[config.mk]
export PLATFORM = asap7
export DESIGN_NAME = alu_issue_ctrl
export DESIGN_NICKNAME = d
export VERILOG_FILES = /design/src/rtl/alu_pkg.sv /design/src/rtl/alu_op_decode.sv /design/src/rtl/alu_issue_ctrl.sv
export SDC_FILE = /design/constraint.sdc
export NUM_CORES = 1
export LEC_CHECK = 0
export ABC_AREA = 0
export ABC_CLOCK_PERIOD_IN_PS = 900
export BUFFER_PORTS_ARGS = -buffer_cell BUFx2_ASAP7_75t_R
export CAP_MARGIN = 30
export CORE_ASPECT_RATIO = 0.75
export CORE_UTILIZATION = 35
export CORNER = TC
export DETAILED_ROUTE_END_ITERATION = 8
export PLACE_DENSITY = 0.67
export SYNTH_ARGS = -nofsm -noshare
export SYNTH_HDL_FRONTEND = slang
export SYNTH_HIERARCHICAL = 1
export SYNTH_MINIMUM_KEEP_SIZE = 0
export SYNTH_SLANG_ARGS = --single-unit
export TNS_END_PERCENT = 5
[constraint.sdc]
# times in ps, capacitances in fF
create_clock -name clk -period 900 [get_ports clk]
set_input_delay 180 -clock clk [delete_from_list [all_inputs] [get_ports clk]]
set_output_delay 180 -clock clk [all_outputs]
set_load 2 [all_outputs]
[src/rtl/alu_pkg.sv]
// Shared constants for the ALU issue front end: ALU op codes, MIPS-style
// opcode/funct values and the issue FSM state encoding.
package alu_pkg;

  // Bit3 selects the comparison path, bit2 the logic path.
  localparam logic [3:0] ALU_ADD  = 4'b0000;
  localparam logic [3:0] ALU_SUB  = 4'b0001;
  localparam logic [3:0] ALU_AND  = 4'b0100;
  localparam logic [3:0] ALU_OR   = 4'b0101;
  localparam logic [3:0] ALU_XOR  = 4'b0110;
  localparam logic [3:0] ALU_NOR  = 4'b0111;
  localparam logic [3:0] ALU_SLT  = 4'b1000;
  localparam logic [3:0] ALU_SLTU = 4'b1001;

  localparam logic [5:0] OPC_RTYPE = 6'b000000;
  localparam logic [5:0] OPC_BEQ   = 6'b000100;
  localparam logic [5:0] OPC_BNE   = 6'b000101;
  localparam logic [5:0] OPC_ADDI  = 6'b001000;
  localparam logic [5:0] OPC_SLTI  = 6'b001010;
  localparam logic [5:0] OPC_SLTIU = 6'b001011;
  localparam logic [5:0] OPC_ANDI  = 6'b001100;
  localparam logic [5:0] OPC_ORI   = 6'b001101;
  localparam logic [5:0] OPC_XORI  = 6'b001110;

  localparam logic [5:0] FN_ADD  = 6'b100000;
  localparam logic [5:0] FN_SUB  = 6'b100010;
  localparam logic [5:0] FN_AND  = 6'b100100;
  localparam logic [5:0] FN_OR   = 6'b100101;
  localparam logic [5:0] FN_XOR  = 6'b100110;
  localparam logic [5:0] FN_NOR  = 6'b100111;
  localparam logic [5:0] FN_SLT  = 6'b101010;
  localparam logic [5:0] FN_SLTU = 6'b101011;

  typedef enum logic [1:0] {
    ST_IDLE = 2'd0,
    ST_EXEC = 2'd1,
    ST_DONE = 2'd2
  } state_e;

endpackage

[src/rtl/alu_op_decode.sv]
// Combinational decode of opcode/funct into the ALU op code plus operand-b
// selection and branch/illegal tags.
module alu_op_decode
  import alu_pkg::*;
(
  input  logic [5:0] opcode,
  input  logic [5:0] funct,
  output logic [3:0] alu_op,
  output logic       imm_sign,
  output logic       use_imm,
  output logic       is_beq,
  output logic       is_bne,
  output logic       illegal
);

  always_comb begin
    alu_op   = ALU_ADD;
    imm_sign = 1'b0;
    use_imm  = 1'b0;
    is_beq   = 1'b0;
    is_bne   = 1'b0;
    illegal  = 1'b0;
    case (opcode)
      OPC_RTYPE: begin
        case (funct)
          FN_ADD:  alu_op = ALU_ADD;
          FN_SUB:  alu_op = ALU_SUB;
          FN_AND:  alu_op = ALU_AND;
          FN_OR:   alu_op = ALU_OR;
          FN_XOR:  alu_op = ALU_XOR;
          FN_NOR:  alu_op = ALU_NOR;
          FN_SLT:  alu_op = ALU_SLT;
          FN_SLTU: alu_op = ALU_SLTU;
          default: illegal = 1'b1;
        endcase
      end
      OPC_ADDI:  begin alu_op = ALU_ADD;  use_imm = 1'b1; imm_sign = 1'b1; end
      OPC_ANDI:  begin alu_op = ALU_AND;  use_imm = 1'b1; end
      OPC_ORI:   begin alu_op = ALU_OR;   use_imm = 1'b1; end
      OPC_XORI:  begin alu_op = ALU_XOR;  use_imm = 1'b1; end
      OPC_SLTI:  begin alu_op = ALU_SLT;  use_imm = 1'b1; imm_sign = 1'b1; end
      OPC_SLTIU: begin alu_op = ALU_SLTU; use_imm = 1'b1; imm_sign = 1'b1; end
      OPC_BEQ:   begin alu_op = ALU_SUB;  is_beq = 1'b1; end
      OPC_BNE:   begin alu_op = ALU_SUB;  is_bne = 1'b1; end
      default:   illegal = 1'b1;
    endcase
  end

endmodule

[src/rtl/alu_issue_ctrl.sv]
// Issue front end for the combinational ALU: accepts one decoded instruction,
// drives registered ALU inputs, captures the result and returns a response.
module alu_issue_ctrl
  import alu_pkg::*;
#(
  parameter int DATA_W = 32,
  parameter int OP_W   = 4
) (
  input  logic              clk,
  input  logic              rst_n,
  input  logic              in_valid,
  output logic              in_ready,
  input  logic [5:0]        opcode,
  input  logic [5:0]        funct,
  input  logic [DATA_W-1:0] rs_val,
  input  logic [DATA_W-1:0] rt_val,
  input  logic [15:0]       imm16,
  output logic [DATA_W-1:0] alu_a,
  output logic [DATA_W-1:0] alu_b,
  output logic [OP_W-1:0]   alu_op,
  input  logic [DATA_W-1:0] alu_result,
  input  logic              alu_flag,
  output logic              out_valid,
  input  logic              out_ready,
  output logic [DATA_W-1:0] result,
  output logic              zero,
  output logic              branch_taken,
  output logic              illegal
);

  // Handshakes: a transfer happens on a rising edge where valid && ready;
  // in_ready is high only in IDLE, out_valid only in DONE, and the response
  // fields stay stable while out_valid is high and out_ready is low.

  state_e state_q, state_d;
  logic [DATA_W-1:0] a_q, a_d, b_q, b_d, result_q, result_d;
  logic [OP_W-1:0]   op_q, op_d;
  logic beq_q, beq_d, bne_q, bne_d, ill_tag_q, ill_tag_d;
  logic zero_q, zero_d, branch_q, branch_d, illegal_q, illegal_d;

  logic [3:0] dec_op;
  logic dec_imm_sign, dec_use_imm, dec_beq, dec_bne, dec_illegal;
  logic [DATA_W-1:0] imm_ext, b_sel, exec_result;
  logic exec_zero;

  alu_op_decode u_dec (
    .opcode   (opcode),
    .funct    (funct),
    .alu_op   (dec_op),
    .imm_sign (dec_imm_sign),
    .use_imm  (dec_use_imm),
    .is_beq   (dec_beq),
    .is_bne   (dec_bne),
    .illegal  (dec_illegal)
  );

  always_comb begin
    imm_ext = dec_imm_sign ? {{(DATA_W-16){imm16[15]}}, imm16}
                           : {{(DATA_W-16){1'b0}}, imm16};
    b_sel   = dec_use_imm ? imm_ext : rt_val;
  end

  // alu_flag only covers the arithmetic/logic path, so comparisons test locally.
  always_comb begin
    exec_result = alu_result;
    exec_zero   = op_q[3] ? (alu_result == '0) : alu_flag;
    if (ill_tag_q) begin
      exec_result = '0;
      exec_zero   = 1'b1;
    end
  end

  always_comb begin
    state_d   = state_q;
    a_d       = a_q;
    b_d       = b_q;
    op_d      = op_q;
    beq_d     = beq_q;
    bne_d     = bne_q;
    ill_tag_d = ill_tag_q;
    result_d  = result_q;
    zero_d    = zero_q;
    branch_d  = branch_q;
    illegal_d = illegal_q;
    in_ready  = 1'b0;
    out_valid = 1'b0;
    case (state_q)
      ST_IDLE: begin
        in_ready = 1'b1;
        if (in_valid) begin
          a_d       = rs_val;
          b_d       = b_sel;
          op_d      = OP_W'(dec_op);
          beq_d     = dec_beq;
          bne_d     = dec_bne;
          ill_tag_d = dec_illegal;
          state_d   = ST_EXEC;
        end
      end
      ST_EXEC: begin
        result_d  = exec_result;
        zero_d    = exec_zero;
        branch_d  = (beq_q & exec_zero) | (bne_q & ~exec_zero);
        illegal_d = ill_tag_q;
        state_d   = ST_DONE;
      end
      ST_DONE: begin
        out_valid = 1'b1;
        if (out_ready) state_d = ST_IDLE;
      end
      default: state_d = ST_IDLE;
    endcase
  end

  always_ff @(posedge clk or negedge rst_n) begin
    if (!rst_n) begin
      state_q   <= ST_IDLE;
      a_q       <= '0;
      b_q       <= '0;
      op_q      <= OP_W'(ALU_ADD);
      beq_q     <= 1'b0;
      bne_q     <= 1'b0;
      ill_tag_q <= 1'b0;
      result_q  <= '0;
      zero_q    <= 1'b0;
      branch_q  <= 1'b0;
      illegal_q <= 1'b0;
    end else begin
      state_q   <= state_d;
      a_q       <= a_d;
      b_q       <= b_d;
      op_q      <= op_d;
      beq_q     <= beq_d;
      bne_q     <= bne_d;
      ill_tag_q <= ill_tag_d;
      result_q  <= result_d;
      zero_q    <= zero_d;
      branch_q  <= branch_d;
      illegal_q <= illegal_d;
    end
  end

  assign alu_a        = a_q;
  assign alu_b        = b_q;
  assign alu_op       = op_q;
  assign result       = result_q;
  assign zero         = zero_q;
  assign branch_taken = branch_q;
  assign illegal      = illegal_q;

endmodule
# Word level (Yosys, flattened, before mapping)
# Index checks and enable logic that the tools add are counted.
totals:
  regBits: 108
  word_cells: 63
  output_inout_bits: 105
  inputBits: 129
classes:
  muxes: 18
  n_bitwise: 4
  n_eq_ne: 20
  n_reduce_logical: 10
ops:
  columns: ["op", "n"]
  rows:
  - ["2-to-1 mux 32 bit", 3]
  - ["case mux 4 bit (7 select lines)", 2]
  - ["equality test 6 bit (second input constant)", 8]
  - ["equality test 6 x 4 -> 1 bit (second input constant)", 6]
  - ["logical NOT 32 bit", 1]
  - ["OR reduction 8 bit", 2]
  - ["equality test 6 x 3 -> 1 bit (second input constant)", 2]
  - ["2-to-1 mux 1 bit", 9]
  - ["logical NOT 6 bit", 1]
  - ["case mux 2 bit (3 select lines)", 1]
  - ["OR reduction 6 bit", 1]
  - ["2-to-1 mux 2 bit", 2]
  - ["!= test 2 bit (second input constant)", 2]
  - ["AND reduction 2 bit", 2]
  - ["OR reduction 3 bit", 1]
  - ["AND 1 bit", 2]
  - ["equality test 2 x 1 -> 1 bit (second input constant)", 1]
  - ["equality test 2 bit (second input constant)", 1]
  - ["logical NOT 2 bit", 1]
  - ["case mux 1 bit (2 select lines)", 1]
  - ["OR reduction 2 bit", 1]
  - ["NOT 1 bit", 1]
  - ["bitwise OR 1 bit", 1]

# Depth between registers and ports, before layout
# Gate-level depths: netlist of run 1.
depth:
  depth_word: 6
  ltp_mapped: 9
  depth_no_buf: 7

# Modules after synthesis
# The synthesis of run 1 kept the hierarchy.
by_module_without_submodules:
  columns: ["module", "seq_area_each_um2", "instances", "cells_each", "area_each_um2"]
  rows:
  - ["alu_issue_ctrl", 40.941, 1, 530, 73.250]
  - ["alu_op_decode", 0.000, 1, 46, 4.170]

# Least setup slack after synthesis of run 1
# Ideal clock, no wire load.
synth_timing:
  path_kind: "input port to flip-flop"
  from: "input port opcode[1]"
  to: "register b_q[22] (netlist: alu_b[22])"
  arrival_time_ps: 418.2
  path_buffers: 2
  slack_ps: 463.0
  t_required_ps: 881.2
  setup_time_ps: 18.8
  path_stages: 9
  cell_sequence: "BUFx2 -> INVx1 -> NAND2x1 -> AND4x2 -> AND3x1 -> NOR2x1 -> BUFx3 -> OAI21x1 -> OA21x2"
synth_between:
  elab_chain_cells: 5
  elab_cells_between_ends: 12
  classes_between: "6 x eq/ne; 4 x mux; 2 x reduce/logical"
synth_rtl:
  columns: ["item", "line_no", "source"]
  rows:
  - ["start, declared", "alu_issue_ctrl.sv:13", "input logic [5:0] opcode,"]
  - ["equality test 6 x 4 -> 1 bit", "alu_op_decode.sv:23", "case (opcode)"]
  - ["OR reduction 3 bit (no source line) (*)", null, null]
  - ["2-to-1 mux 1 bit (*)", "alu_op_decode.sv:23", null]
  - ["net dec_imm_sign", "alu_issue_ctrl.sv:42", "logic dec_imm_sign, dec_use_imm, dec_beq, dec_bne, dec_illegal;"]
  - ["2-to-1 mux 32 bit (*)", "alu_issue_ctrl.sv:58", "imm_ext = dec_imm_sign ? {{(DATA_W-16){imm16[15]}}, imm16}"]
  - ["2-to-1 mux 32 bit (*)", "alu_issue_ctrl.sv:60", "b_sel = dec_use_imm ? imm_ext : rt_val;"]
  - ["end signal, assigned", "alu_issue_ctrl.sv:119", "b_q <= '0;"]
  - ["end signal, assigned", "alu_issue_ctrl.sv:131", "b_q <= b_d;"]
  - ["end, declared", "alu_issue_ctrl.sv:36", "logic [DATA_W-1:0] a_q, a_d, b_q, b_d, result_q, result_d;"]
# The timed path passes the listed nets; every way through them passes the cells marked *.
# A chain may end at the register's enable or synchronous reset.

# Worst setup path after layout of run 1
layout_timing:
  from: "input port opcode[2]"
  to: "register b_q[26] (netlist: alu_b[26])"
layout_between:
  elab_cells_between_ends: 12
  classes_between: "6 x eq/ne; 4 x mux; 2 x reduce/logical"
layout_rtl:
  columns: ["item", "line_no"]
  rows:
  - ["equality test 6 x 4 -> 1 bit", "alu_op_decode.sv:23"]
  - ["OR reduction 6 bit (no source line) (*)", null]
  - ["2-to-1 mux 1 bit (*)", "alu_op_decode.sv:23"]
  - ["net dec_use_imm", "alu_issue_ctrl.sv:42"]
  - ["2-to-1 mux 32 bit (*)", "alu_issue_ctrl.sv:60"]
# Marked as above.

==> run summary, run 1 <==
Worst-case reg-to-reg path depth: 7
Worst-margin pin slew: 220 ps
Crit Path Category: in -> reg
Total M3 wirelength after detailed routing: 779 µm
Simple-gate share of the synthesized area: 15.0%
Wire length per cell after detailed routing: 1.90 µm
Pin count of the biggest net entering global routing: 59
Post-synth top area cell: DFFASRHQNx1_ASAP7_75t_R
Maximum vdd drop: 1.30 mV
Pre-CTS setup slack: 341 ps
Area of the die: 285 µm²
Unrepaired setup endpoints after global routing: no
Setup-failing EPs final: 0
Total number of cells along the worst setup path: 8
Type of element capturing the critical path: register
Die X: 19.2 µm
Worst clock skew on the final layout: 4.05 ps
Buffers plus inverters on the worst setup path: 2
Main combinational cell family by area after synthesis: compound AO/OA/AOI/OAI gates
Iter 0 DRT Violations: 137
Fraction of the mapped netlist area in compound gates: 19.9%
Area share of the largest cell type after synthesis: 52.9%
HPWL reported at the end of detailed placement: 1.44 mm
Fraction of layout cells with a size suffix above 1: 38.1%
Min setup slack post-route: 419 ps
Result of the run: finished clean
Hold-critical path depth: 1
Worst path cell trace: BUFx2 > XOR2x2 > OA211x2 > BUFx3 > AND3x1 > NOR2x1 > OAI21x1 > OA21x2
Post-route minimum period: 481 ps
Sequential element share of the synthesized area: 52.9%
Number of CTS-inserted buffers: 9
Yosys warns: 33
Highest Clock Rate: 2.08 GHz
Number of nets in the finished design: 1030
CP Max Fanout: 49
Portion of the clock cycle consumed by the worst path in the final layout: 53.4%
Total routed wirelength: 1.90 mm
Std-Cell Core Area: 217 µm²
Global-route wire length before repair: 2.93 mm
Average cell area after synthesis: 0.134 µm²
Synth unique cells: 32
Clock-pin transition on the worst setup and hold timing paths: 31 ps
All-Layer GR Usage: 8.06%
Post-CTS Setup Inserts: 0
Final hold vios: 0
GPL Wtd Cong: 0.561
Area share of xor/xnor cells in the synthesized design: 0.414%
Number of iterations in the first detailed-routing pass: 3
Required arrival time at the worst endpoint: 950 ps
Count of maximum capacitance violations: 0
Adder and majority cell fraction of the synthesized area: 0%
Headroom to the max-slew limit: 31.1%
DRC viols: 0
Hold-fix buffer count after cts: 0
Area growth, synth to finish: 30.8%
Worst Hold Class: reg -> reg
Standard-cell row count: 47
Number of input and output port buffers inserted: 233
Register bit count reported by yosys: 108
Die Y: 14.9 µm
Areal power density over the cells: 6250 mW/mm²
I/O pin cnt: 234
Initial Utilization: 35.6%
Via-to-Cell Ratio: 6.20
Library cell used as clock root buffer: BUFx4_ASAP7_75t_R
Level count of the clock H-tree: 3
Final TNS setup: 0 ps
TritonCTS clock tree: built
Antenna diode count: 0
Total routed wire length on the M2 layer: 742 µm
Post-synthesis cell area: 77.4 µm²
Number of global-route vias before repair: 5793
ANT nets after route: 0
Remaining Overflow, GRT: 0
Maximum clock insertion buffer count: 2
Fill cell total of the finished layout: 1235
Leakage power of the design: 68.5 nW
Clock Latency Late Sink: 66 ps
Clock tree sinks: 108
Worst endpoint data arrival time: 531 ps
Nature of the critical path startpoint: input pin
Slowest stage delay, CP: 80 ps
Cells resized by post-CTS repair: 0
Largest cells by area after synthesis: DFFASRHQNx1_ASAP7_75t_R, AO21x1_ASAP7_75t_R, INVx1_ASAP7_75t_R
Highest-delay cell along the critical path: NOR2x1_ASAP7_75t_R
Via count: 6191
Routed wire length on M4: 223 µm
Synthesized instance count: 576
Largest delay share family, worst path: simple AND/OR/NAND/NOR gates
Slew Viols, Final: 0
## registers in the layout, summed over array words and instances, names as in the netlist
name / flops
alu_a: 32
alu_b: 32
result: 32
alu_op: 4
state_q: 2
beq_q: 1
bne_q: 1
branch_taken: 1
ill_tag_q: 1
illegal: 1
zero: 1
## cell usage after synthesis
| cell | instances |
|---|---|
| AND2x2_ASAP7_75t_R | 43 |
| AND3x1_ASAP7_75t_R | 35 |
| AND4x1_ASAP7_75t_R | 1 |
| AND4x2_ASAP7_75t_R | 2 |
| AND5x1_ASAP7_75t_R | 1 |
| AO21x1_ASAP7_75t_R | 81 |
| AO221x2_ASAP7_75t_R | 1 |
| AO32x1_ASAP7_75t_R | 1 |
| AO32x2_ASAP7_75t_R | 1 |
| AOI21x1_ASAP7_75t_R | 17 |
| BUFx2_ASAP7_75t_R | 27 |
| BUFx3_ASAP7_75t_R | 2 |
| BUFx4_ASAP7_75t_R | 1 |
| BUFx6f_ASAP7_75t_R | 1 |
| DFFASRHQNx1_ASAP7_75t_R | 108 |
| INVx1_ASAP7_75t_R | 151 |
| INVx2_ASAP7_75t_R | 1 |
| NAND2x1_ASAP7_75t_R | 20 |
| NAND2x2_ASAP7_75t_R | 1 |
| NOR2x1_ASAP7_75t_R | 5 |
| OA211x2_ASAP7_75t_R | 18 |
| OA21x2_ASAP7_75t_R | 17 |
| OA22x2_ASAP7_75t_R | 1 |
| OAI21x1_ASAP7_75t_R | 17 |
| OR2x2_ASAP7_75t_R | 2 |
| OR3x1_ASAP7_75t_R | 5 |
| OR4x1_ASAP7_75t_R | 8 |
| OR4x2_ASAP7_75t_R | 3 |
| OR5x1_ASAP7_75t_R | 2 |
| TIEHIx1_ASAP7_75t_R | 1 |
| XNOR2x2_ASAP7_75t_R | 1 |
| XOR2x2_ASAP7_75t_R | 1 |
## metrics by stage
step	power [mW]	cell area (µm²)	hold slack [ps]	util (%)	instances
floorplan	0.468	82.1	56.0	-	683
global placement	0.570	99.9	57.5	46.0	984
detailed placement	0.573	99.9	58.1	46.0	984
CTS	0.639	101	56.6	46.6	999
global route	0.659	101	57.9	46.6	999
finish	0.633	101	55.8	46.6	999
## final cells by class
class	count	area [µm²]	share of cell area (%)
Clock buffer	11	1.06	1.05
Timing Repair Buffer	238	17.4	17.2
Sequential cell	108	40.9	40.4
Clock inverter	4	0.321	0.317
Multi-Input combinational cell	284	27.4	27.0
Tie cell	108	4.72	4.66
Tap cell	94	2.74	2.71
Inverter	152	6.66	6.58
## worst register-to-register path, stage by stage, from the launching register on
cell	delay, ps
DFFASRHQNx1_ASAP7_75t_R	78
AND2x2_ASAP7_75t_R	35
NAND2x1_ASAP7_75t_R	12
BUFx3_ASAP7_75t_R	70
INVx2_ASAP7_75t_R	108
BUFx3_ASAP7_75t_R	74
AND2x2_ASAP7_75t_R	44
AO21x1_ASAP7_75t_R	23
## cell families after synthesis
kind of cell | after synthesis
AO/OA/AOI/OAI | 154
XOR/XNOR | 2
buffers and inverters | 183
flip-flops | 108
other | 1
AND/OR/NAND/NOR | 128
## metal layers
metal | track usage (%) | up-vias
M2 | 18.8 | 3265
M3 | 13.7 | 426
M5 | 4.12 | 2
M4 | 3.63 | 154
M1 | - | 2344
M7 | 0 | -
M6 | 0.0223 | 0
## power breakdown
part           leakage [nW]  switching [mW]  internal [mW]
registers              18.4          0.0244          0.228
clock network          1.57          0.0456         0.0223
logic                  48.5           0.172          0.141
## cell usage in the layout, fill, tap and decap left out, drive strengths merged, types with 2 or more instances in the layout
cell type,instances
NOR2,5
OR3,5
TIEHI,108
OR5,2
AND2,43
OAI21,17
AO21,81
AOI21,17
OR2,2
OR4,11
NAND2,21
AND4,3
INV,156
BUF,249
AO32,2
OA21,17
DFFASRHQN,108
AND3,35
OA211,18
## path summary, 6_finish.rpt
path / startpoint / endpoint / slack [ps]
setup / recovery: opcode[2] / alu_b[26] / 419
hold / removal: alu_b[8] / alu_b[8] / 56
setup reg to reg: state_q[1] / alu_a[29] / 451
hold reg to reg: alu_b[8] / alu_b[8] / 56
max in group asynchronous: rst_n / result[27] / 617
min in group asynchronous: rst_n / result[20] / 130
Power figures use the tool's default switching activity.
==> run 2, diff against run 1 <==
- ABC_AREA: 0 -> 1
- ABC_CLOCK_PERIOD_IN_PS: 900 -> 430
- PLACE_DENSITY: 0.67 -> 0.69
- clock period: 900 -> 430 ps (I/O delays scaled with it)
==> run summary, run 2 <==
Worst clock skew on the final layout: 5.10 ps (was 4.05 ps)
Number of nets in the finished design: 1028 (was 1030)
Die Y: 15.1 µm (was 14.9 µm)
Maximum vdd drop: 2.66 mV (was 1.30 mV)
Slew Viols, Final: 0 (unchanged)
Via count: 6028 (was 6191)
Synthesized instance count: 568 (was 576)
Highest Clock Rate: 3.33 GHz
Worst Hold Class: in -> async (was reg -> reg)
Reg-to-reg slack, setup: 152 ps (was 451 ps)
Leakage power of the design: 67.6 nW (was 68.5 nW)
ANT nets after route: 0 (unchanged)
Clock tree sinks: 108 (unchanged)
Antenna diode count: 0 (unchanged)
Standard-cell row count: 48 (was 47)
Sequential element share of the synthesized area: 50.8% (was 52.9%)
Wire length per cell after detailed routing: 1.84 µm (was 1.90 µm)
Number of iterations in the first detailed-routing pass: 3 (unchanged)
Timing startpoint of the critical path: state_q[0] (was opcode[2])
CP Max Fanout: 4 (was 49)
Required arrival time at the worst endpoint: 344 ps (was 950 ps)
Largest cells by area after synthesis: DFFASRHQNx1_ASAP7_75t_R, INVx1_ASAP7_75t_R, NOR2x1_ASAP7_75t_R (was DFFASRHQNx1_ASAP7_75t_R, AO21x1_ASAP7_75t_R, INVx1_ASAP7_75t_R)
Pin count of the biggest net entering global routing: 49 (was 59)
Placed cell count: 984 (unchanged)
Clock-pin transition on the worst setup and hold timing paths: 32 ps (was 31 ps)
Worst endpoint data arrival time: 214 ps (was 531 ps)
Result of the run: finished clean (unchanged)
Die X: 19.5 µm (was 19.2 µm)
Headroom to the max-slew limit: 42.3% (was 31.1%)
Nature of the critical path startpoint: register (was input pin)
Level count of the clock H-tree: 3 (unchanged)
Total routed wire length on the M2 layer: 751 µm (was 742 µm)
HPWL reported at the end of detailed placement: 1.43 mm (was 1.44 mm)
Setup-failing EPs final: 0 (unchanged)
Routed wire length on M4: 202 µm (was 223 µm)
GPL Wtd Cong: 0.557 (was 0.561)
Number of global-route vias before repair: 5668 (was 5793)
DRC viols: 0 (unchanged)
Post-synthesis cell area: 80.7 µm² (was 77.4 µm²)
Area of the die: 296 µm² (was 285 µm²)
Crit Path Category: reg -> out (was in -> reg)
Areal power density over the cells: 12500 mW/mm² (was 6250 mW/mm²)
Post-synth top area cell: DFFASRHQNx1_ASAP7_75t_R (unchanged)
Leading cell type in the layout, fill and taps excluded: BUFx2_ASAP7_75t_R (unchanged)
Commonest cells in the synthesized netlist: INVx1_ASAP7_75t_R, DFFASRHQNx1_ASAP7_75t_R, NOR2x1_ASAP7_75t_R, AO21x1_ASAP7_75t_R, NAND2x1_ASAP7_75t_R (was INVx1_ASAP7_75t_R, DFFASRHQNx1_ASAP7_75t_R, AO21x1_ASAP7_75t_R, AND2x2_ASAP7_75t_R, AND3x1_ASAP7_75t_R)
Slowest stage delay, CP: 78 ps (was 80 ps)
Yosys warns: 33 (unchanged)
Unrepaired setup endpoints after global routing: no (unchanged)
Via-to-Cell Ratio: 6.03 (was 6.20)
Count of maximum capacitance violations: 0 (unchanged)
Global-route wire length before repair: 2.88 mm (was 2.93 mm)
Top library cells by usage in the layout, fill and taps aside: BUFx2_ASAP7_75t_R, INVx1_ASAP7_75t_R, DFFASRHQNx1_ASAP7_75t_R, TIEHIx1_ASAP7_75t_R, NOR2x1_ASAP7_75t_R (was BUFx2_ASAP7_75t_R, INVx1_ASAP7_75t_R, DFFASRHQNx1_ASAP7_75t_R, TIEHIx1_ASAP7_75t_R, AO21x1_ASAP7_75t_R)
Number of input and output port buffers inserted: 233 (unchanged)
Total M3 wirelength after detailed routing: 770 µm (was 779 µm)
Worst path cell trace: INVx1 > NOR2x1 > BUFx2 (was BUFx2 > XOR2x2 > OA211x2 > BUFx3 > AND3x1 > NOR2x1 > OAI21x1 > OA21x2)
Type of element capturing the critical path: output port (was register)
Share of the core filled with cells: 45.9% (was 46.6%)
Final hold vios: 0 (unchanged)
Area growth, synth to finish: 29.1% (was 30.8%)
Cell area after placement: 102 µm² (was 99.9 µm²)
Post-route minimum period: 300 ps
Cells resized by post-CTS repair: 0 (unchanged)
Maximum clock insertion buffer count: 2 (unchanged)
Hold-fix buffer count after cts: 0 (unchanged)
Number of CTS-inserted buffers: 9 (unchanged)
Area share of the largest cell type after synthesis: 50.8% (was 52.9%)
Minimum hold slack: 25.9 ps (was 55.8 ps)
Clock Latency Late Sink: 68 ps (was 66 ps)
Fraction of layout cells with a size suffix above 1: 37.0% (was 38.1%)
Total routed wirelength: 1.84 mm (was 1.90 mm)
Overall power: 1.30 mW (was 0.633 mW)
Portion of the clock cycle consumed by the worst path in the final layout: 69.9%
Highest-delay cell along the critical path: DFFASRHQNx1_ASAP7_75t_R (was NOR2x1_ASAP7_75t_R)
Worst-margin pin slew: 185 ps (was 220 ps)
FF-to-FF Start: state_q[1] (unchanged)
Synth unique cells: 31 (was 32)
Proportion of register bits with asynchronous set or reset after synthesis: 100% (unchanged)
Initial Utilization: 35.6% (about the same)
Iter 0 DRT Violations: 159 (was 137)
Cell with the most instances after synthesis: INVx1_ASAP7_75t_R (unchanged)
Average cell area after synthesis: 0.142 µm² (was 0.134 µm²)
Number of non-filler instances in the completed layout: 999 (unchanged)
Remaining Overflow, GRT: 0 (unchanged)
Most instantiated flip-flop cell in the synthesis netlist: DFFASRHQNx1_ASAP7_75t_R (unchanged)
Pre-CTS setup slack: 81.1 ps (was 341 ps)
Library cell used as clock root buffer: BUFx4_ASAP7_75t_R (unchanged)
Register bit count reported by yosys: 108 (unchanged)
Std-Cell Core Area: 227 µm² (was 217 µm²)
Post-CTS Setup Inserts: 0 (unchanged)
I/O pin cnt: 234 (unchanged)
Final TNS setup: 0 ps (unchanged)
Min setup slack post-route: 130 ps (was 419 ps)
All-Layer GR Usage: 7.61% (was 8.06%)
Final Cell Area: 104 µm² (was 101 µm²)
TritonCTS clock tree: built (unchanged)
[run 2: cell count changes in the layout (fill, tap and decap cells not counted), moves of 7 or more]
cell	before	now
AO22x2_ASAP7_75t_R	0	29
AO21x1_ASAP7_75t_R	81	54
AND3x1_ASAP7_75t_R	35	5
NAND2x1_ASAP7_75t_R	20	33
OAI21x1_ASAP7_75t_R	17	9
NOR2x1_ASAP7_75t_R	5	70
AOI22x1_ASAP7_75t_R	0	16
AOI21x1_ASAP7_75t_R	17	2
OR4x1_ASAP7_75t_R	8	0
AND2x2_ASAP7_75t_R	43	3
NAND3x1_ASAP7_75t_R	0	7
[run 2: layer usage]
layer	global-route usage [%]	up-vias	share of wire (%)
M1	-	2310	-
M2	18.6	3138	41
M3	13.1	445	42
M4	2.84	135	11
M5	3.21	0	6.2
M6	0	0	0
M7	0	-	0
[run 2: layout make-up]
cell class / instances / area [µm²]
Multi-Input combinational cell: 279 / 29.2
Sequential cell: 108 / 40.9
Tap cell: 96 / 2.80
Tie cell: 108 / 4.72
Clock inverter: 5 / 0.773
Inverter: 152 / 6.72
Timing Repair Buffer: 241 / 17.9
Fill cell: 1210 / 123
Clock buffer: 10 / 1.09
[run 2: kinds of logic (layout without fill, tap and decap cells)]
family | Yosys count | after routing | synth area share, %
compound gates | 151 | 151 | 21.2
buf+inv | 180 | 408 | 13.0
simple gates | 128 | 128 | 15.0
flops | 108 | 108 | 50.8
other cells | 1 | 108 | 0.0542
[run 2: worst paths after layout]
check / end / depth (start not counted)
max in group asynchronous: alu_op[2] / 2
min in group clk: alu_a[4] / 2
hold reg to reg: alu_b[27] / 1
setup / recovery: out_valid / 3
hold / removal: alu_b[25] / 1
setup reg to reg: alu_a[23] / 4
[run 2: worst max-delay path, delay by kind of cell (launching register included)]
kind	cells	cell delay, ps
buf+inv	2	52
flops	1	78
simple gates	1	16
[run 2: where the power goes]
| group | switching (mW) | leakage, nW | internal (mW) |
|---|---|---|---|
| Clock | 0.105 | 2.03 | 0.0541 |
| Sequential | 0.0720 | 18.1 | 0.454 |
| Combinational | 0.323 | 47.4 | 0.290 |
